This run uses the IHP SG13G2 PDK with a modified .lib file. The gates' delay, capacitance and power values were changed, so the results differ from those of the original IHP SG13G2. The other PDK files (.lef, .gds, wire RC) are unchanged.

<file path="src/rtl/rx_fifo_pckt_wr_ctrl_pkg.sv">
// Shared types for the RX FIFO packet write controller: FSM states and the
// reason a frame was thrown away.
package rx_fifo_ctrl_pkg;

    typedef enum logic [1:0] {
        IDLE,
        WRITE,
        DISCARD
    } wr_state_t;

    typedef enum logic [1:0] {
        NONE,
        BAD,
        OVF,
        OVERSIZE
    } drop_reason_t;

endpackage

</file>
<file path="src/rtl/rx_fifo_pckt_wr_ctrl_sat_counter.sv">
// Statistics counter that sticks at all-ones instead of wrapping.
module sat_counter #(
    parameter int CNT_WIDTH = 32
) (
    input  logic                 clk,
    input  logic                 reset_n,
    input  logic                 inc,
    output logic [CNT_WIDTH-1:0] count
);

    // Count up on each increment request until the counter is saturated
    always_ff @(posedge clk) begin
        if (!reset_n) begin
            count <= '0;
        end else if (inc && (count != {CNT_WIDTH{1'b1}})) begin
            count <= count + CNT_WIDTH'(1);
        end
    end

endmodule

</file>
<file path="src/rtl/rx_fifo_pckt_wr_ctrl.sv">
// Packet-level write controller between the MAC RX stream and the RX FIFO.
// Good frames are committed on their last beat; bad, overflowing or oversize
// frames are rewound to the last commit point; frames arriving while the FIFO
// is almost full are rejected whole.
module rx_fifo_pckt_wr_ctrl
    import rx_fifo_ctrl_pkg::*;
#(
    parameter int DATA_WIDTH   = 8,
    parameter int MAX_PCKT_LEN = 1518,
    parameter int CNT_WIDTH    = 32
) (
    input  logic                  clk,
    input  logic                  reset_n,
    input  logic [DATA_WIDTH-1:0] s_rx_tdata,
    input  logic                  s_rx_tvalid,
    input  logic                  s_rx_tlast,
    input  logic                  s_rx_tuser,
    output logic [DATA_WIDTH-1:0] fifo_wr_data,
    output logic                  fifo_wr,
    input  logic                  fifo_full,
    input  logic                  fifo_almost_full,
    output logic                  fifo_latch_addr,
    output logic                  fifo_drop,
    output logic [CNT_WIDTH-1:0]  good_cnt,
    output logic [CNT_WIDTH-1:0]  bad_cnt,
    output logic [CNT_WIDTH-1:0]  ovf_cnt,
    output logic [CNT_WIDTH-1:0]  oversize_cnt
);

    localparam int BCW = $clog2(MAX_PCKT_LEN + 1);

    wr_state_t       state, state_nxt;
    logic [BCW-1:0]  beat_cnt, beat_cnt_nxt;
    logic                  stg_valid;
    logic [DATA_WIDTH-1:0] stg_data;
    logic                  stg_last;
    logic                  stg_user;
    logic            do_write;
    logic            good_inc;
    drop_reason_t    reason;

    assign fifo_wr_data = stg_data;

    // Stage each valid input beat so its FIFO handling happens one cycle later
    always_ff @(posedge clk) begin
        if (!reset_n) begin
            stg_valid <= 1'b0;
            stg_data  <= '0;
            stg_last  <= 1'b0;
            stg_user  <= 1'b0;
        end else begin
            stg_valid <= s_rx_tvalid;
            if (s_rx_tvalid) begin
                stg_data <= s_rx_tdata;
                stg_last <= s_rx_tlast;
                stg_user <= s_rx_tuser;
            end
        end
    end

    // Frame state and the count of beats written for the current frame
    always_ff @(posedge clk) begin
        if (!reset_n) begin
            state    <= IDLE;
            beat_cnt <= '0;
        end else begin
            state    <= state_nxt;
            beat_cnt <= beat_cnt_nxt;
        end
    end

    // Decide what happens to the staged beat: write, commit, rewind or discard
    always_comb begin
        state_nxt       = state;
        beat_cnt_nxt    = beat_cnt;
        do_write        = 1'b0;
        fifo_wr         = 1'b0;
        fifo_drop       = 1'b0;
        fifo_latch_addr = 1'b0;
        good_inc        = 1'b0;
        reason          = NONE;
        if (stg_valid) begin
            case (state)
                IDLE: begin
                    if (fifo_almost_full) begin
                        reason    = OVF;
                        state_nxt = stg_last ? IDLE : DISCARD;
                    end else begin
                        do_write = 1'b1;
                    end
                end
                WRITE: begin
                    do_write = 1'b1;
                end
                DISCARD: begin
                    if (stg_last) begin
                        state_nxt = IDLE;
                    end
                end
                default: begin
                    state_nxt = IDLE;
                end
            endcase
            if (do_write) begin
                if (fifo_full) begin
                    fifo_drop = 1'b1;
                    reason    = OVF;
                    state_nxt = stg_last ? IDLE : DISCARD;
                end else if (beat_cnt == BCW'(MAX_PCKT_LEN)) begin
                    fifo_drop = 1'b1;
                    reason    = OVERSIZE;
                    state_nxt = stg_last ? IDLE : DISCARD;
                end else if (stg_last && stg_user) begin
                    fifo_drop = 1'b1;
                    reason    = BAD;
                    state_nxt = IDLE;
                end else if (stg_last) begin
                    fifo_wr         = 1'b1;
                    fifo_latch_addr = 1'b1;
                    good_inc        = 1'b1;
                    state_nxt       = IDLE;
                end else begin
                    fifo_wr      = 1'b1;
                    beat_cnt_nxt = beat_cnt + BCW'(1);
                    state_nxt    = WRITE;
                end
            end
        end
        if (state_nxt == IDLE) begin
            beat_cnt_nxt = '0;
        end
    end

    // One saturating statistics counter per frame outcome
    sat_counter #(.CNT_WIDTH(CNT_WIDTH)) u_good_cnt (
        .clk     (clk),
        .reset_n (reset_n),
        .inc     (good_inc),
        .count   (good_cnt)
    );

    sat_counter #(.CNT_WIDTH(CNT_WIDTH)) u_bad_cnt (
        .clk     (clk),
        .reset_n (reset_n),
        .inc     (reason == BAD),
        .count   (bad_cnt)
    );

    sat_counter #(.CNT_WIDTH(CNT_WIDTH)) u_ovf_cnt (
        .clk     (clk),
        .reset_n (reset_n),
        .inc     (reason == OVF),
        .count   (ovf_cnt)
    );

    sat_counter #(.CNT_WIDTH(CNT_WIDTH)) u_oversize_cnt (
        .clk     (clk),
        .reset_n (reset_n),
        .inc     (reason == OVERSIZE),
        .count   (oversize_cnt)
    );

endmodule

</file>
<file path="config.mk">
export PLATFORM = ihp-sg13g2
export DESIGN_NAME = rx_fifo_pckt_wr_ctrl
export DESIGN_NICKNAME = d
export VERILOG_FILES = /design/src/rtl/rx_fifo_pckt_wr_ctrl_pkg.sv /design/src/rtl/rx_fifo_pckt_wr_ctrl_sat_counter.sv /design/src/rtl/rx_fifo_pckt_wr_ctrl.sv
export SDC_FILE = /design/constraint.sdc
export NUM_CORES = 1
export LEC_CHECK = 0
export BUFFER_PORTS_ARGS = -buffer_cell sg13g2_buf_2
export CORE_ASPECT_RATIO = 1.75
export CORE_UTILIZATION = 55
export DETAILED_ROUTE_END_ITERATION = 10
export LIB_FILES = /design/modified/sg13g2_stdcell_typ_1p20V_25C.lib
export PLACE_DENSITY_LB_ADDON = 0.15
export SYNTH_ARGS = -nofsm -noshare
export SYNTH_HDL_FRONTEND = slang
export SYNTH_SLANG_ARGS = --single-unit
</file>
<file path="constraint.sdc">
create_clock -name clk -period 4.3 [get_ports clk]
set_input_delay 1.075 -clock clk [delete_from_list [all_inputs] [get_ports clk]]
set_output_delay 1.075 -clock clk [all_outputs]
set_load 0.005 [all_outputs]
</file>
<file path="ihp-sg13g2_excerpts/config.mk">
# Excerpt of ihp-sg13g2/config.mk
# The design's config.mk overrides what is set with ?=.
export DONT_USE_CELLS += \
sg13g2_lgcp_1 \
sg13g2_sighold \
sg13g2_slgcp_1 \
sg13g2_dfrbp_2
export IO_PLACER_V ?= Metal2
export IO_PLACER_H ?= Metal3
export CORE_MARGIN ?= 17.5
export PLACE_DENSITY ?= 0.65
export MIN_ROUTING_LAYER    ?= Metal2
export MAX_ROUTING_LAYER    ?= Metal5
</file>
<file path="ihp-sg13g2_excerpts/tech.lef">
# Excerpt of ihp-sg13g2/lef/sg13g2_tech.lef
LAYER Metal1
  TYPE ROUTING ;
  DIRECTION HORIZONTAL ;
  PITCH 0.42 ;
  WIDTH 0.16 ;
END Metal1
LAYER Metal2
  TYPE ROUTING ;
  DIRECTION VERTICAL ;
  PITCH 0.48 ;
  WIDTH 0.20 ;
END Metal2
LAYER Metal3
  TYPE ROUTING ;
  DIRECTION HORIZONTAL ;
  PITCH 0.42 ;
  WIDTH 0.20 ;
END Metal3
LAYER Metal4
  TYPE ROUTING ;
  DIRECTION VERTICAL ;
  PITCH 0.48 ;
  WIDTH 0.20 ;
END Metal4
LAYER Metal5
  TYPE ROUTING ;
  DIRECTION HORIZONTAL ;
  PITCH 0.42 ;
  WIDTH 0.20 ;
END Metal5
# Excerpt of ihp-sg13g2/lef/sg13g2_stdcell.lef
SITE CoreSite
  CLASS CORE ;
  SIZE 0.48 BY 3.78 ;
END CoreSite
</file>
<file path="ihp-sg13g2_excerpts/setRC.tcl">
# Excerpt of ihp-sg13g2/setRC.tcl
# Resistance in kohm and capacitance in pF, per um of wire. Final timing uses extracted values instead.
set_layer_rc -layer Metal2 -resistance 2.53519E-03 -capacitance 1.69121E-04
set_layer_rc -layer Metal3 -resistance 1.54329E-03 -capacitance 1.82832E-04
set_layer_rc -layer Metal4 -resistance 6.31424E-04 -capacitance 1.66454E-04
set_layer_rc -layer Metal5 -resistance 6.84051E-04 -capacitance 8.57431E-05
set_wire_rc -signal -resistance 2.07259E-03 -capacitance 1.73072E-04
set_wire_rc -clock -resistance 2.48603E-03 -capacitance 1.44812E-04
</file>
<file path="ihp-sg13g2_excerpts/modified/cells.lib">
/* modified .lib (not the original values) */
/* An excerpt, not the whole library; the values are the modified ones that the flow read. It holds,
   for a selection of cell families, the type with the most total area after synthesis (run 1). It
   also covers part of the worst setup path after layout (run 1). Some of that path's arcs have
   their delay table, with only the index points near the path's slews and loads. Further tables are
   examples, with their first few index points only. Everything else is left out. */
/* /design/modified/sg13g2_stdcell_typ_1p20V_25C.lib (modified) */
library (sg13g2_stdcell_typ_1p20V_25C) {
  delay_model : table_lookup;
  capacitive_load_unit (1,pf);
  leakage_power_unit : "1pW";
  time_unit : "1ns";
  voltage_unit : "1V";
  nom_voltage : 1.2;
  power_lut_template (POWER_7x7ds1) {
    variable_1 : input_transition_time;
    variable_2 : total_output_net_capacitance;
  }
  lu_table_template (TIMING_DELAY_7x7ds1) {
    variable_1 : input_net_transition;
    variable_2 : total_output_net_capacitance;
  }
  power_lut_template (passive_POWER_7x1ds1) {
    variable_1 : input_transition_time;
  }
  cell (sg13g2_a21oi_1) {
    area : 9.072;
    cell_leakage_power : 145.386;
    pin (Y) {
      direction : "output";
      function : "!((A1*A2)+B1)";
      max_capacitance : 0.3;
      timing () {
        related_pin : "A1";
        timing_sense : negative_unate;
        timing_type : combinational;
        cell_rise (TIMING_DELAY_7x7ds1) {
          index_1 ("0.0186, 0.0966");
          index_2 ("0.001, 0.0234");
          values ( \
            "0.0684889, 0.260906", \
            "0.106066, 0.308297" \
          );
        }
      }
    }
    pin (A1) {
      direction : "input";
      capacitance : 0.0030742;
    }
    pin (A2) {
      direction : "input";
      capacitance : 0.00311048;
    }
    pin (B1) {
      direction : "input";
      capacitance : 0.00293586;
    }
  }
  cell (sg13g2_and2_1) {
    area : 9.072;
    cell_leakage_power : 151.371;
    pin (X) {
      direction : "output";
      function : "(A*B)";
      max_capacitance : 0.3;
      timing () {
        related_pin : "A";
        timing_sense : positive_unate;
        timing_type : combinational;
        cell_rise (TIMING_DELAY_7x7ds1) {
          index_1 ("0.0186, 0.0966");
          index_2 ("0.001, 0.0234");
          values ( \
            "0.0623196, 0.126977", \
            "0.092578, 0.15815" \
          );
        }
      }
    }
    pin (A) {
      direction : "input";
      capacitance : 0.00216118;
    }
    pin (B) {
      direction : "input";
      capacitance : 0.0021557;
    }
  }
  cell (sg13g2_buf_1) {
    area : 7.2576;
    cell_leakage_power : 91.5631;
    pin (X) {
      direction : "output";
      function : "A";
      max_capacitance : 0.3;
    }
    pin (A) {
      direction : "input";
      capacitance : 0.00174281;
    }
  }
  cell (sg13g2_buf_2) {
    area : 9.072;
    pin (X) {
      direction : "output";
      function : "A";
      max_capacitance : 0.6;
      timing () {
        related_pin : "A";
        timing_sense : positive_unate;
        timing_type : combinational;
        cell_rise (TIMING_DELAY_7x7ds1) {
          index_1 ("0.0186, 0.0966");
          index_2 ("0.001, 0.0468");
          values ( \
            "0.0824204, 0.185517", \
            "0.137457, 0.242143" \
          );
        }
        cell_fall (TIMING_DELAY_7x7ds1) {
          index_1 ("0.0186, 0.0966");
          index_2 ("0.001, 0.0468");
          values ( \
            "0.0897401, 0.180175", \
            "0.143073, 0.235419" \
          );
        }
      }
    }
    pin (A) {
      direction : "input";
      capacitance : 0.00201683;
    }
  }
  cell (sg13g2_dfrbpq_1) {
    area : 48.9888;
    cell_leakage_power : 311.415;
    pin (Q) {
      direction : "output";
      function : "IQ";
      max_capacitance : 0.3;
      timing () {
        related_pin : "CLK";
        timing_sense : non_unate;
        timing_type : rising_edge;
        cell_rise (TIMING_DELAY_7x7ds1) {
          index_1 ("0.0186, 0.0966");
          index_2 ("0.001, 0.0234");
          values ( \
            "0.148496, 0.210478", \
            "0.184189, 0.246717" \
          );
        }
      }
    }
    pin (CLK) {
      direction : "input";
      capacitance : 0.00202187;
      internal_power () {
        rise_power (passive_POWER_7x1ds1) {
          index_1 ("0.0186, 0.0966, 0.174");
          values ( \
            "0.00806416, 0.00778216, 0.00780144" \
          );
        }
      }
    }
    pin (D) {
      direction : "input";
      capacitance : 0.00103632;
    }
    pin (RESET_B) {
      direction : "input";
      capacitance : 0.00371326;
    }
    ff (IQ,IQN) {
      clear : "RESET_B'";
      clocked_on : "CLK";
      next_state : "D";
    }
  }
  cell (sg13g2_inv_1) {
    area : 5.4432;
    cell_leakage_power : 65.5233;
    pin (Y) {
      direction : "output";
      function : "!(A)";
      max_capacitance : 0.3;
      timing () {
        related_pin : "A";
        timing_sense : negative_unate;
        timing_type : combinational;
        cell_rise (TIMING_DELAY_7x7ds1) {
          index_1 ("0.0966, 0.174, 0.3294, 0.6408");
          index_2 ("0.001, 0.0234");
          values ( \
            "0.0537751, 0.171962", \
            "0.0667701, 0.217391", \
            "0.0829575, 0.287667", \
            "0.101953, 0.38973" \
          );
        }
      }
    }
    pin (A) {
      direction : "input";
      capacitance : 0.00263805;
    }
  }
  cell (sg13g2_mux2_1) {
    area : 18.144;
    cell_leakage_power : 234.022;
    pin (X) {
      direction : "output";
      function : "(!S*A0)+(S*A1)";
      max_capacitance : 0.3;
      timing () {
        related_pin : "A0";
        timing_sense : positive_unate;
        timing_type : combinational;
        cell_rise (TIMING_DELAY_7x7ds1) {
          index_1 ("0.0186, 0.0966, 0.174");
          index_2 ("0.001, 0.0234");
          values ( \
            "0.0676534, 0.128128", \
            "0.0980647, 0.158824", \
            "0.118759, 0.180283" \
          );
        }
      }
      internal_power () {
        related_pin : "S";
        rise_power (POWER_7x7ds1) {
          index_1 ("0.0186, 0.0966, 0.174");
          index_2 ("0.001, 0.0234, 0.039");
          values ( \
            "0.00925831, 0.00964652, 0.00967457", \
            "0.00916514, 0.00953366, 0.00959323", \
            "0.00913331, 0.00942962, 0.00949246" \
          );
        }
      }
    }
    pin (A0) {
      direction : "input";
      capacitance : 0.00247469;
    }
    pin (A1) {
      direction : "input";
      capacitance : 0.0025673;
    }
    pin (S) {
      direction : "input";
      capacitance : 0.00449478;
    }
  }
  cell (sg13g2_nand2_1) {
    area : 7.2576;
    pin (Y) {
      direction : "output";
      function : "!(A*B)";
      max_capacitance : 0.3;
      timing () {
        related_pin : "B";
        timing_sense : negative_unate;
        timing_type : combinational;
        cell_fall (TIMING_DELAY_7x7ds1) {
          index_1 ("0.0966, 0.174, 0.3294, 0.6408");
          index_2 ("0.001, 0.0234, 0.039");
          values ( \
            "0.0567097, 0.156807, 0.218052", \
            "0.0702726, 0.186541, 0.250802", \
            "0.0877164, 0.235207, 0.307509", \
            "0.110889, 0.31093, 0.399994" \
          );
        }
      }
    }
    pin (A) {
      direction : "input";
      capacitance : 0.00227988;
    }
    pin (B) {
      direction : "input";
      capacitance : 0.00235271;
    }
  }
  cell (sg13g2_nand4_1) {
    area : 10.8864;
    cell_leakage_power : 113.549;
    pin (Y) {
      direction : "output";
      function : "!(A*B*C*D)";
      max_capacitance : 0.3;
    }
    pin (A) {
      direction : "input";
      capacitance : 0.00226811;
    }
    pin (B) {
      direction : "input";
      capacitance : 0.00237817;
    }
    pin (C) {
      direction : "input";
      capacitance : 0.00239297;
    }
    pin (D) {
      direction : "input";
      capacitance : 0.00236948;
    }
  }
  cell (sg13g2_nor2_1) {
    area : 7.2576;
    cell_leakage_power : 51.4126;
    pin (Y) {
      direction : "output";
      function : "!(A+B)";
      max_capacitance : 0.3;
      internal_power () {
        related_pin : "B";
        rise_power (POWER_7x7ds1) {
          index_1 ("0.0186, 0.0966, 0.174");
          index_2 ("0.001, 0.0234");
          values ( \
            "0.00167468, 0.00198792", \
            "0.00161214, 0.00179802", \
            "0.00172767, 0.00178143" \
          );
        }
      }
    }
    pin (A) {
      direction : "input";
      capacitance : 0.00261498;
    }
    pin (B) {
      direction : "input";
      capacitance : 0.00251039;
    }
  }
  cell (sg13g2_nor2b_1) {
    area : 9.072;
    pin (Y) {
      direction : "output";
      function : "!(A+!B_N)";
      max_capacitance : 0.3;
      timing () {
        related_pin : "B_N";
        timing_sense : positive_unate;
        timing_type : combinational;
        cell_fall (TIMING_DELAY_7x7ds1) {
          index_1 ("0.0186, 0.0966");
          index_2 ("0.0234, 0.039, 0.0648");
          values ( \
            "0.108402, 0.141998, 0.197223", \
            "0.141595, 0.175266, 0.230512" \
          );
        }
      }
    }
    pin (A) {
      direction : "input";
      capacitance : 0.00251419;
    }
    pin (B_N) {
      direction : "input";
      capacitance : 0.0019487;
    }
  }
  cell (sg13g2_nor4_2) {
    area : 21.7728;
    pin (Y) {
      direction : "output";
      function : "!(A+B+C+D)";
      max_capacitance : 0.6;
      timing () {
        related_pin : "C";
        timing_sense : negative_unate;
        timing_type : combinational;
        cell_rise (TIMING_DELAY_7x7ds1) {
          index_1 ("0.0186, 0.0966, 0.174");
          index_2 ("0.001, 0.0468");
          values ( \
            "0.08783, 0.351846", \
            "0.110558, 0.376924", \
            "0.125837, 0.40024" \
          );
        }
      }
    }
    pin (A) {
      direction : "input";
      capacitance : 0.00495264;
    }
    pin (B) {
      direction : "input";
      capacitance : 0.00491676;
    }
    pin (C) {
      direction : "input";
      capacitance : 0.00487797;
    }
    pin (D) {
      direction : "input";
      capacitance : 0.00475921;
    }
  }
  cell (sg13g2_o21ai_1) {
    area : 9.072;
    cell_leakage_power : 141.837;
    pin (Y) {
      direction : "output";
      function : "!((A1+A2)*B1)";
      max_capacitance : 0.3;
      timing () {
        related_pin : "A1";
        timing_sense : negative_unate;
        timing_type : combinational;
        cell_rise (TIMING_DELAY_7x7ds1) {
          index_1 ("0.0186, 0.0966");
          index_2 ("0.001, 0.0234");
          values ( \
            "0.0675099, 0.225863", \
            "0.0963018, 0.258592" \
          );
        }
      }
    }
    pin (A1) {
      direction : "input";
      capacitance : 0.00289953;
    }
    pin (A2) {
      direction : "input";
      capacitance : 0.00287292;
    }
    pin (B1) {
      direction : "input";
      capacitance : 0.00276028;
    }
  }
  cell (sg13g2_or3_1) {
    area : 12.7008;
    cell_leakage_power : 80.4692;
    pin (X) {
      direction : "output";
      function : "(A+B+C)";
      max_capacitance : 0.3;
      timing () {
        related_pin : "A";
        timing_sense : positive_unate;
        timing_type : combinational;
        cell_rise (TIMING_DELAY_7x7ds1) {
          index_1 ("0.0186, 0.0966, 0.174");
          index_2 ("0.001, 0.0234");
          values ( \
            "0.0684298, 0.140129", \
            "0.111769, 0.183886", \
            "0.141233, 0.214508" \
          );
        }
      }
    }
    pin (A) {
      direction : "input";
      capacitance : 0.00233481;
    }
    pin (B) {
      direction : "input";
      capacitance : 0.00227487;
    }
    pin (C) {
      direction : "input";
      capacitance : 0.00216277;
    }
  }
  cell (sg13g2_tiehi) {
    area : 7.2576;
    cell_leakage_power : 36.5816;
    pin (L_HI) {
      direction : "output";
      function : "1";
    }
  }
  cell (sg13g2_xor2_1) {
    area : 14.5152;
    cell_leakage_power : 125.676;
    pin (X) {
      direction : "output";
      function : "(A^B)";
      max_capacitance : 0.3;
      timing () {
        related_pin : "A";
        timing_sense : non_unate;
        timing_type : combinational;
        cell_rise (TIMING_DELAY_7x7ds1) {
          index_1 ("0.0186, 0.0966, 0.174");
          index_2 ("0.001, 0.0234");
          values ( \
            "0.0757568, 0.24596", \
            "0.112668, 0.288659", \
            "0.135257, 0.324603" \
          );
        }
      }
    }
    pin (A) {
      direction : "input";
      capacitance : 0.0053431;
    }
    pin (B) {
      direction : "input";
      capacitance : 0.00477612;
    }
  }
}
</file>
The following results are with the modified .lib, not the original.
; Word level (Yosys, flattened, before mapping)
; Index checks and enable logic that the tools add are counted.
[op_classes]
add_sub_neg = 5
mul = 0
div = 0
magnitude_cmp = 0
n_eq_ne = 10
shifts = 0
muxes = 36
n_bitwise = 5
reduce_logical = 9
[op_table]
columns = operator, n
row1 = $add A32 B1 Y32 const B, 4
row2 = $ne A32 B32 Y1 const B, 4
row3 = $mux W2, 14
row4 = $mux W1, 20
row5 = $add A11 B1 Y11 const B, 1
row6 = $eq A11 B11 Y1 const B, 1
row7 = $eq A2 B2 Y1 const B, 3
row8 = $pmux W2 S3, 1
row9 = $reduce_and A6 Y1, 1
row10 = $logic_and A1 B1 Y1, 5
row11 = $not A1 Y1, 5
row12 = $eq A2 B1 Y1 const B, 2
row13 = $logic_not A2 Y1, 2
row14 = $pmux W1 S2, 1
row15 = $reduce_or A2 Y1, 1
[totals]
register_bits = 152
latch_bits = 0
ram_bits = 0
mem_bits_ro = 0
input_bits = 15
word_cells = 75
mem_count = 0

; Longest topological paths before layout
; Gate-level depths: netlist (run 1).
[logic_depth]
word_depth = 9
depth_mapped = 10

; Cells and area by module
; Synthesis (run 1) repeated with hierarchy kept, for this count alone.
[hier_totals]
cells_unflattened = 899
area_unflattened_um2 = 14928.9
[modules_own_cells]
columns = module, n_inst, cells_per_inst, area_each_um2, seq_area_each_um2
row1 = sat_counter at u_bad_cnt ..., 3, 190, 3166.1, 1567.6
row2 = sat_counter at u_ovf_cnt, 1, 203, 3285.9, 1567.6
row3 = rx_fifo_pckt_wr_ctrl, 1, 126, 2144.6, 1175.7

; Least setup slack after synthesis (run 1)
; No wires, ideal clock.
[synth_timing]
kind = input to output
from = in fifo_almost_full
to = out fifo_latch_addr
arrival_time_ns = 1.634
required_time_ns = 3.225
path_slack_ns = 1.591
stages = 5
n_path_buf = 1
path_cell_list = nor2b_1 buf_2 nor4_2 nand2_1 inv_1
[synth_via]
elab_chain_cells = 5
[synth_rtl]
columns = element, line_no
row1 = from (decl), rx_fifo_pckt_wr_ctrl.sv:21  ; input logic fifo_almost_full,
row2 = $mux W1, rx_fifo_pckt_wr_ctrl.sv:85  ; if (fifo_almost_full) begin
row3 = $pmux W1 S2, rx_fifo_pckt_wr_ctrl.sv:83  ; case (state)
row4 = $mux W1, rx_fifo_pckt_wr_ctrl.sv:82  ; if (stg_valid) begin
row5 = $mux W1, rx_fifo_pckt_wr_ctrl.sv:104  ; if (do_write) begin
row6 = $mux W1, rx_fifo_pckt_wr_ctrl.sv:82
row7 = to (decl), rx_fifo_pckt_wr_ctrl.sv:22  ; output logic fifo_latch_addr,
; No other way between the ends. The select of a mux whose other input is x is not followed.

; Final worst setup path (run 1)
; Ends and elaborated chain as after synthesis.

; Cells and area after synthesis (run 1), for the excerpt's cell types
[synth_cells_by_type]
columns = cell_type, n, total_area_um2
row1 = dfrbpq_1, 152, 7446.3
row2 = mux2_1, 58, 1052.4
row3 = nor2_1, 99, 718.5
row4 = a21oi_1, 73, 662.3
row5 = o21ai_1, 67, 607.8
row6 = nand4_1, 55, 598.8
row7 = or3_1, 46, 584.2
row8 = and2_1, 63, 571.5
row9 = buf_1, 68, 493.5
row10 = nand2_1, 54, 391.9
row11 = buf_2, 37, 335.7
row12 = inv_1, 38, 206.8
row13 = nor4_2, 7, 152.4
row14 = xor2_1, 9, 130.6
row15 = nor2b_1, 7, 63.5
row16 = tiehi, 1, 7.3
row17 = types not in the excerpt (18), 237, 2834.1
row18 = total, 1071, 16857.6

; Cell delays on the worst setup path of the routed design (run 1)
; Extracted parasitics: loads include the wires, and delays are computed at the effective capacitance, not at the whole load.
[layout_path_start]
kind = input to output
input_arrival_ns = 1.0750
[layout_arcs]
columns = cell_type, arc, edge_in_out, input_wire_delay_ns, input_transition_ns, fanout, output_load_pF, cell_delay_ns
row1 = buf_2, A -> X, fall -> fall, 0.0001, 0.0002, 2, 0.0064, 0.0877
row2 = nor2b_1, B_N -> Y, fall -> fall, 0.0000, 0.0329, 6, 0.0277, 0.1236
row3 = nor4_2, C -> Y, fall -> rise, 0.0004, 0.0942, 4, 0.0211, 0.2267
row4 = nand2_1, B -> Y, rise -> fall, 0.0005, 0.2240, 7, 0.0295, 0.2282
row5 = inv_1, A -> Y, fall -> rise, 0.0004, 0.1829, 1, 0.0027, 0.0794
row6 = buf_2, A -> X, rise -> rise, 0.0000, 0.0642, 1, 0.0090, 0.1327
[layout_path_end]
arrival_time_ns = 1.9548
required_time_ns = 3.2250
path_slack_ns = 1.2702

The following results are with the modified .lib, not the original.
==> results.json, run 1 <==
{
  "yosys-top-cells-count": "152 x dfrbpq_1, 99 x nor2_1, 73 x a21oi_1",
  "total_leakage_power_nw": 499,
  "slew_violations": 0,
  "overflow": 0,
  "htree_num_levels": 5,
  "worst_pin_slew_ps": 473,
  "fin_setup_tns_ps": 0,
  "status": "finished, violations left",
  "grt_pass1_wl_mm": 51.2,
  "clockRootBuffer": "buf_8",
  "area_growth_pct": 18.0,
  "dr.pass1.iters": 6,
  "violations": "max-fanout violations",
  "p_per_area_nw_per_um2": 149,
  "start_util_pct": 56.3,
  "clock_latency_ps": 520,
  "setup_slack_ps": 1270,
  "synth_top_flop_cell": "dfrbpq_1",
  "relSlewSlack_pct": 81.1,
  "diodes": 0,
  "hold_buffers": 0,
  "cts_made_buffers": 49,
  "vias": 7894,
  "fin_crit_sh_pct": 70.5,
  "combinationalPowerShare_pct": 2.3,
  "die_area_sq_um": 44600,
  "die-height_microns": 267,
  "period_minus_slack_ps": 3030,
  "stdcell_area_sq_um": 19900,
  "crit_arrival_ps": 1950,
  "start_kind": "primary input",
  "drive_gt1_share_pct": 16.5,
  "post-route-util_pct": 66.5,
  "netSwitchingFraction_pct": 15.4,
  "cts_buffer_depth": 3,
  "ys_ff_latch": 152,
  "cp_max_fo": 7,
  "synth_cell_types": 34,
  "peakVddDrop_v": 0.00374,
  "wirelength_mm": 32.4,
  "drv_fanout": 1,
  "avgSynthCellArea_sq_um": 15.7,
  "ant_nets": 0,
  "yosys_warnings": 1,
  "critPathRequiredTime_ps": 3220,
  "nets": 1367,
  "dp_hpwl_mm": 25.1,
  "antenna_found_initial": 0,
  "cap_violations": 0,
  "min_path_type": "flop to flop",
  "rsz0062_at_grt": "no",
  "synth_cells": 1071,
  "hold_viol": 0,
  "viasPerCell": 5.81,
  "cp-end-kind": "output port",
  "ios": 154,
  "intPower_w": 0.00251,
  "path_class": "primary input to output port",
  "fmax_mhz": 330,
  "switchingPower_w": 0.000457,
  "gr-usage-all-layers_pct": 9.72,
  "wl_per_cell_microns": 23.9,
  "placed_cell_area_sq_um": 18300,
  "syn_area_sq_um": 16900,
  "sequentialPowerShare_pct": 47.3,
  "place_ws_ps": 1280,
  "power.share.clock_pct": 50.5,
  "grt_pass1_vias": 7830,
  "drt_iter0_drc": 378,
  "synth.largest_area_cell": "dfrbpq_1",
  "drc": 0,
  "port_buffers": 153,
  "synthTopCellsByArea": "dfrbpq_1 44%, mux2_1 6.2%, nor2_1 4.3%",
  "rows": 60,
  "cts_sinks": 152,
  "clock_skew_ps": 14.1,
  "cts_tree": "done",
  "post-cts-setup-buffers": 0,
  "synth_top_area_share_pct": 44.2,
  "cts_resized": 0,
  "die_w_microns": 167,
  "post-synth-top-count-cell": "dfrbpq_1",
  "clk_transition_reported_paths_ps": 40,
  "ys_seq_area_share_pct": 44.2,
  "core_sq_um": 29900,
  "grt_max_degree": 17,
  "taps": 0,
  "setup_viol": 0,
  "gp_congestion": 0.512
}
-- placed cells by master (no fill, tap or decap), types with 7 or more instances in the layout --
master      n
a21oi_1    73
and2_1     63
and3_1      8
and4_1     19
buf_1      68
buf_16     16
buf_2     161
buf_8      33
dfrbpq_1  152
inv_1      38
mux2_1     58
nand2_1    54
nand2b_1   15
nand3_1    46
nand4_1    55
nor2_1     99
nor2b_1     7
nor3_1     45
nor4_1     32
nor4_2      7
o21ai_1    67
or2_1       7
or3_1      46
or4_1      12
tiehi     152
xor2_1      9
-- routing by layer --
layer / up-vias / routed length [microns] / global-route usage [%]
Metal1: 4261 / - / -
Metal2: 3465 / 18100 / 25.9
Metal3: 168 / 13400 / 14.1
Metal4: 0 / 987 / 0.241
Metal5: - / 0 / 0
-- worst paths after layout --
path	start	endpoint	slack, ps	cells past startpoint
setup / recovery	fifo_almost_full	fifo_latch_addr	1270	6
hold / removal	u_ovf_cnt.count[31]	u_ovf_cnt.count[31]	290	2
setup reg to reg	u_oversize_cnt.count[4]	u_oversize_cnt.count[0]	2220	7
hold reg to reg	u_ovf_cnt.count[31]	u_ovf_cnt.count[31]	290	2
-- sequential cells by signal, indices dropped and copies added (netlist names) --
name / flops
beat_cnt: 11
fifo_wr_data: 8
state: 2
stg_last: 1
stg_user: 1
stg_valid: 1
u_bad_cnt.count: 32
u_good_cnt.count: 32
u_oversize_cnt.count: 32
u_ovf_cnt.count: 32
-- critical path: stages --
cell	delay, ps
buf_2	90
nor2b_1	120
nor4_2	230
nand2_1	230
inv_1	80
buf_2	130
-- power groups by stage --
stage / registers, W / logic, W / clock network, W
after floorplan: 0.00142 / 0.0000470 / 0
after global placement: 0.00142 / 0.0000642 / 0
after detailed placement: 0.00142 / 0.0000649 / 0
after CTS: 0.00140 / 0.0000654 / 0.00152
after global routing: 0.00140 / 0.0000785 / 0.00159
final: 0.00140 / 0.0000670 / 0.00150
-- layout make-up --
type                       instances  area (sq um)
multi-input combinational        738          7680
sequential                       152          7450
timing repair buffer             221          1880
inverter                          38           207
clock buffer                      57          1580
fill                            1564         10000
tie                              152          1100
-- per-stage QoR --
stage / total power (W) / std cells / hold WS (ps)
2_1_floorplan: 0.00146 / 1222 / 266
6_report: 0.00297 / 1358 / 287
3_3_place_gp: 0.00148 / 1301 / 288
3_5_place_dp: 0.00148 / 1301 / 279
5_1_grt: 0.00307 / 1358 / 302
4_1_cts: 0.00299 / 1358 / 289
-- logic make-up after synthesis --
family	share of synthesized area (%)
AO/OA/AOI/OAI	8.14
XOR/XNOR	0.947
buffers and inverters	10.2
flip-flops	44.2
multiplexers	6.24
other	0.0431
AND/OR/NAND/NOR	30.2
Note: power is estimated with default switching activity, not from simulation.
==> run 2: changes to the inputs <==
Settings changed: CORE_UTILIZATION 55 to 53.
Clock period 4.3 ns to 2.7 ns, I/O delays scaled along.
The following results are with the modified .lib, not the original.
==> run 2 against run 1 <==
Global-route usage shrank 0.056 points; register-to-register slack lost 1400 ps; critical path depth is the same; largest power group unchanged; clock power grew 59%; setup slack lost 1000 ps; via count grew 1.0%; cell area grew 0.19%; clock skew shrank 4.1 ps; the run still ends with max-fanout violations unresolved.
==> results.json, run 2 (synthesized netlist as in run 1, its figures left out) <==
{
  "overflow": 0,
  "htree_num_levels": 5,
  "nets": 1372,
  "cap_violations": 0,
  "die_area_sq_um": 46000,
  "ios": 154,
  "cp.depth": 6,
  "cp-end-kind": "output port",
  "diodes": 0,
  "worstReg2RegStart": "beat_cnt[1]",
  "drc": 0,
  "drt_iter0_drc": 494,
  "dp_hpwl_mm": 25.2,
  "peakVddDrop_v": 0.00275,
  "critPathRequiredTime_ps": 2030,
  "port_buffers": 153,
  "r2r_setup_slack_ps": 790,
  "fmax_mhz": 410,
  "cp_cell_sequence": "and4_1 > nand4_1 > buf_1 > nand2_1 > inv_1 > buf_2",
  "taps": 0,
  "gp_congestion": 0.509,
  "hold_viol": 0,
  "whs_ps": 294,
  "gr-usage-all-layers_pct": 9.66,
  "dr.pass1.iters": 4,
  "cp_num_buf_inv": 3,
  "cts_resized": 0,
  "clk_transition_reported_paths_ps": 40,
  "drive_gt1_share_pct": 16.5,
  "switchingPower_w": 0.000728,
  "final_common_cell": "buf_2",
  "relSlewSlack_pct": 83.1,
  "hold_buffers": 0,
  "rr_worst_depth": 8,
  "startpoint": "beat_cnt[6]",
  "violations": "max-fanout violations",
  "clock_latency_ps": 530,
  "path_class": "flop to output port",
  "clock_skew_ps": 10.0,
  "worst_pin_slew_ps": 423,
  "netSwitchingFraction_pct": 15.4,
  "antenna_found_initial": 0,
  "clockRootBuffer": "buf_8",
  "combinationalPowerShare_pct": 2.3,
  "fin_setup_tns_ps": 0,
  "worstReg2RegEnd": "u_oversize_cnt.count[0]",
  "area_growth_pct": 18.3,
  "cp_max_fo": 8,
  "vias": 7976,
  "total_leakage_power_nw": 557,
  "grt_pass1_wl_mm": 52.0,
  "rows": 62,
  "drv_fanout": 1,
  "sequentialPowerShare_pct": 47.3,
  "viasPerCell": 5.85,
  "cpPeakStageDelay_ps": 370,
  "cts_tree": "done",
  "die-height_microns": 271,
  "setup_viol": 0,
  "cpMaxStageDelayCell": "nand4_1",
  "grt_max_degree": 17,
  "wl_per_cell_microns": 24.1,
  "p_per_area_nw_per_um2": 237,
  "grt_pass1_vias": 7910,
  "cts_buffer_depth": 3,
  "crit_arrival_ps": 1770,
  "ant_nets": 0,
  "holdPathEnd": "u_ovf_cnt.count[31]",
  "cpLargestDelayFamily": "simple AND/OR/NAND/NOR gates",
  "min-delay-start": "u_ovf_cnt.count[31]",
  "layout_common_cells": "162 x buf_2, 152 x dfrbpq_1, 152 x tiehi",
  "fin_crit_sh_pct": 90.4,
  "status": "finished, violations left",
  "core_sq_um": 31500,
  "hold_depth": 2,
  "rsz0062_at_grt": "no",
  "start_kind": "flop",
  "slew_violations": 0,
  "cts_sinks": 152,
  "period_minus_slack_ps": 2440,
  "stdcell_area_sq_um": 19900,
  "intPower_w": 0.00400,
  "min_path_type": "flop to flop",
  "start_util_pct": 53.5,
  "wirelength_mm": 32.8,
  "power.share.clock_pct": 50.5,
  "die_w_microns": 170,
  "placed_cell_area_sq_um": 18400,
  "n_fill_cell": 1692,
  "post-cts-setup-buffers": 0,
  "cts_made_buffers": 49
}
## run 2: cell types whose count changed in the layout (fill, tap and decap cells not counted)
cell,before,now
buf_1,68,72
buf_2,161,162
## run 2: power by group through the flow
stage	logic [W]	registers [W]	clock network [W]
2_1_floorplan	0.0000747	0.00226	0
3_3_place_gp	0.000104	0.00226	0
3_5_place_dp	0.000105	0.00226	0
4_1_cts	0.000106	0.00223	0.00242
5_1_grt	0.000126	0.00223	0.00253
6_report	0.000109	0.00223	0.00239
## run 2: layout make-up
| type | count | area (sq um) | area share [%] |
|---|---|---|---|
| clock buffers | 57 | 1580 | 7.91 |
| inverters | 38 | 207 | 1.04 |
| multi-input cells | 738 | 7680 | 38.5 |
| flip-flops and latches | 152 | 7450 | 37.4 |
| tie cells | 152 | 1100 | 5.53 |
| repair buffers | 226 | 1920 | 9.63 |
## run 2: stage by stage
stage	util [%]	total power, W	std cells	setup slack, ps
final	63.3	0.00473	1363	259
after CTS	63.3	0.00476	1363	199
after floorplan	-	0.00233	1222	789
after global placement	58.3	0.00236	1306	493
after detailed placement	58.3	0.00237	1306	428
after global routing	63.3	0.00489	1363	46.6
## run 2: how the worst max path moves through the flow
stage	slack (ps)	to
final	260	fifo_latch_addr
after global placement	490	u_ovf_cnt.count[11]
after floorplan	790	u_ovf_cnt.count[21]
after CTS	200	fifo_latch_addr
after detailed placement	430	u_ovf_cnt.count[11]
after global routing	50	fifo_latch_addr
## run 2: metal layers
metal | up-vias | GRT usage, % | wire length (microns)
Metal1 | 4252 | - | -
Metal2 | 3581 | 26.0 | 18500
Metal3 | 143 | 13.8 | 13500
Metal4 | 0 | 0.0488 | 803
Metal5 | - | 0 | 0
## run 2: worst min-delay path, cell delays in order (launching register included)
cell and delay, ps:
dfrbpq_1 180, nand2_1 40, o21ai_1 40
==> run 3: changes to the inputs <==
Settings changed: CORE_UTILIZATION 53 to 34.
The following results are with the modified .lib, not the original.
==> run 3 against run 2 <==
The flow still finishes with violations (max-fanout violations); global-route usage shrank 2.4 points; sequential power is essentially flat; flip-flop and latch count is the same; total power grew 20%; cell area grew 3.6%; combinational power is essentially flat; worst hold slack gained 6.5 ps; sequential share of layout area shrank 1.3 points; clock skew grew 7.6 ps; wire length grew 9.4%; critical path depth is the same; largest cell class unchanged; highest routed layer unchanged.
==> results.json, run 3 (synthesized netlist as in run 1, its figures left out) <==
{
  "status": "finished, violations left",
  "violations": "max-fanout violations",
  "n_fill_cell": 3086,
  "cp-end-kind": "output port",
  "hold_depth": 2,
  "wl_per_cell_microns": 26.3,
  "startpoint": "beat_cnt[1]",
  "dr.pass1.iters": 4,
  "clock_latency_ps": 440,
  "start_util_pct": 34.5,
  "fmax_mhz": 418,
  "fin_setup_tns_ps": 0,
  "worstReg2RegEnd": "u_good_cnt.count[21]",
  "diodes": 0,
  "setup_viol": 0,
  "cts_resized": 0,
  "drt_iter0_drc": 340,
  "taps": 0,
  "clockRootBuffer": "buf_16",
  "final_cells": 1363,
  "gr-usage-all-layers_pct": 7.30,
  "cts_sinks": 152,
  "period_minus_slack_ps": 2390,
  "vias": 7894,
  "min-delay-start": "u_ovf_cnt.count[31]",
  "die_area_sq_um": 67000,
  "cts_made_buffers": 49,
  "r2r_setup_slack_ps": 730,
  "critPathRequiredTime_ps": 2030,
  "grt_max_degree": 17,
  "die_w_microns": 203,
  "grt_pass1_wl_mm": 56.0,
  "wl_metal2_mm": 20.9,
  "htree_num_levels": 5,
  "total_leakage_power_nw": 1220,
  "clock_skew_ps": 17.6,
  "antenna_found_initial": 0,
  "drc": 0,
  "numPlacedInstances": 1306,
  "hold_viol": 0,
  "final_common_cell": "buf_2",
  "min_path_type": "flop to flop",
  "dr_wl_metal4_microns": 404,
  "fin_crit_sh_pct": 88.6,
  "start_kind": "flop",
  "wirelength_mm": 35.9,
  "p_per_area_nw_per_um2": 276,
  "holdPathEnd": "u_ovf_cnt.count[31]",
  "ant_nets": 0,
  "worstReg2RegStart": "beat_cnt[6]",
  "rsz0062_at_grt": "no",
  "die-height_microns": 330,
  "cts_buffer_depth": 3,
  "clk_transition_reported_paths_ps": 30,
  "overflow": 0,
  "relSlewSlack_pct": 76.3,
  "wl_metal3_mm": 14.5,
  "slew_violations": 0,
  "cap_violations": 0,
  "viasPerCell": 5.79,
  "highest_layer": "Metal4",
  "layout_common_cells": "162 x buf_2, 152 x dfrbpq_1, 152 x tiehi",
  "rows": 77,
  "cts_tree": "done",
  "path_class": "flop to output port",
  "cp_max_fo": 8,
  "setup_slack_ps": 307,
  "area_growth_pct": 22.5,
  "post-cts-setup-buffers": 0,
  "drv_fanout": 1,
  "grt_pass1_vias": 8043,
  "rr_worst_depth": 7,
  "gp_congestion": 0.493,
  "worst_pin_slew_ps": 595,
  "place_ws_ps": 393,
  "post-route-util_pct": 42.2,
  "core_sq_um": 48900,
  "crit_arrival_ps": 1720,
  "drive_gt1_share_pct": 16.5,
  "port_buffers": 153,
  "dp_hpwl_mm": 27.8,
  "peakVddDrop_v": 0.00766,
  "nets": 1372,
  "hold_buffers": 0,
  "ios": 154
}
[run 3: changes by cell type in the layout (fill, tap and decap cells not counted)]
cell / delta
buf_16: +33
buf_8: -33
[run 3: worst max-delay path, cell delays in order (launching register included)]
cell and delay, ps:
dfrbpq_1 200, and3_1 150, buf_1 230, and4_1 320, nor3_1 70, nor3_1 130
buf_2 180
[run 3: final cells by class]
cell class | instances | area, sq um | area share [%]
Sequential cell | 152 | 7450 | 36.1
Clock buffer | 57 | 2300 | 11.1
Tie cell | 152 | 1100 | 5.34
Inverter | 38 | 207 | 1.00
Timing Repair Buffer | 226 | 1920 | 9.29
Multi-Input combinational cell | 738 | 7680 | 37.2
[run 3: metrics by stage]
step / total power (W) / cell area (sq um) / hold WS [ps]
after floorplan: 0.00233 / 18000 / 266
final: 0.00570 / 20700 / 301
after CTS: 0.00576 / 20700 / 310
after global placement: 0.00237 / 18400 / 300
after detailed placement: 0.00237 / 18400 / 302
after global routing: 0.00590 / 20700 / 329
[run 3: how the worst max path moves through the flow]
stage | end | cells past startpoint
finish | fifo_drop | 6
global route | fifo_drop | 6
CTS | fifo_drop | 6
detailed placement | u_ovf_cnt.count[30] | 7
global placement | u_ovf_cnt.count[30] | 7
floorplan | u_ovf_cnt.count[21] | 9
[run 3: power by group]
part / total [W] / switching [W] / internal, W
Clock: 0.00335 / 0.000780 / 0.00257
Sequential: 0.00224 / 0.00000587 / 0.00223
Combinational: 0.000110 / 0.0000777 / 0.0000323
Total: 0.00570 / 0.000864 / 0.00483
[run 3: per-layer routing]
layer | track usage, % | vias up
Metal1 | - | 4284
Metal2 | 19.9 | 3540
Metal3 | 10.4 | 70
Metal4 | 0.0267 | 0
Metal5 | 0 | -
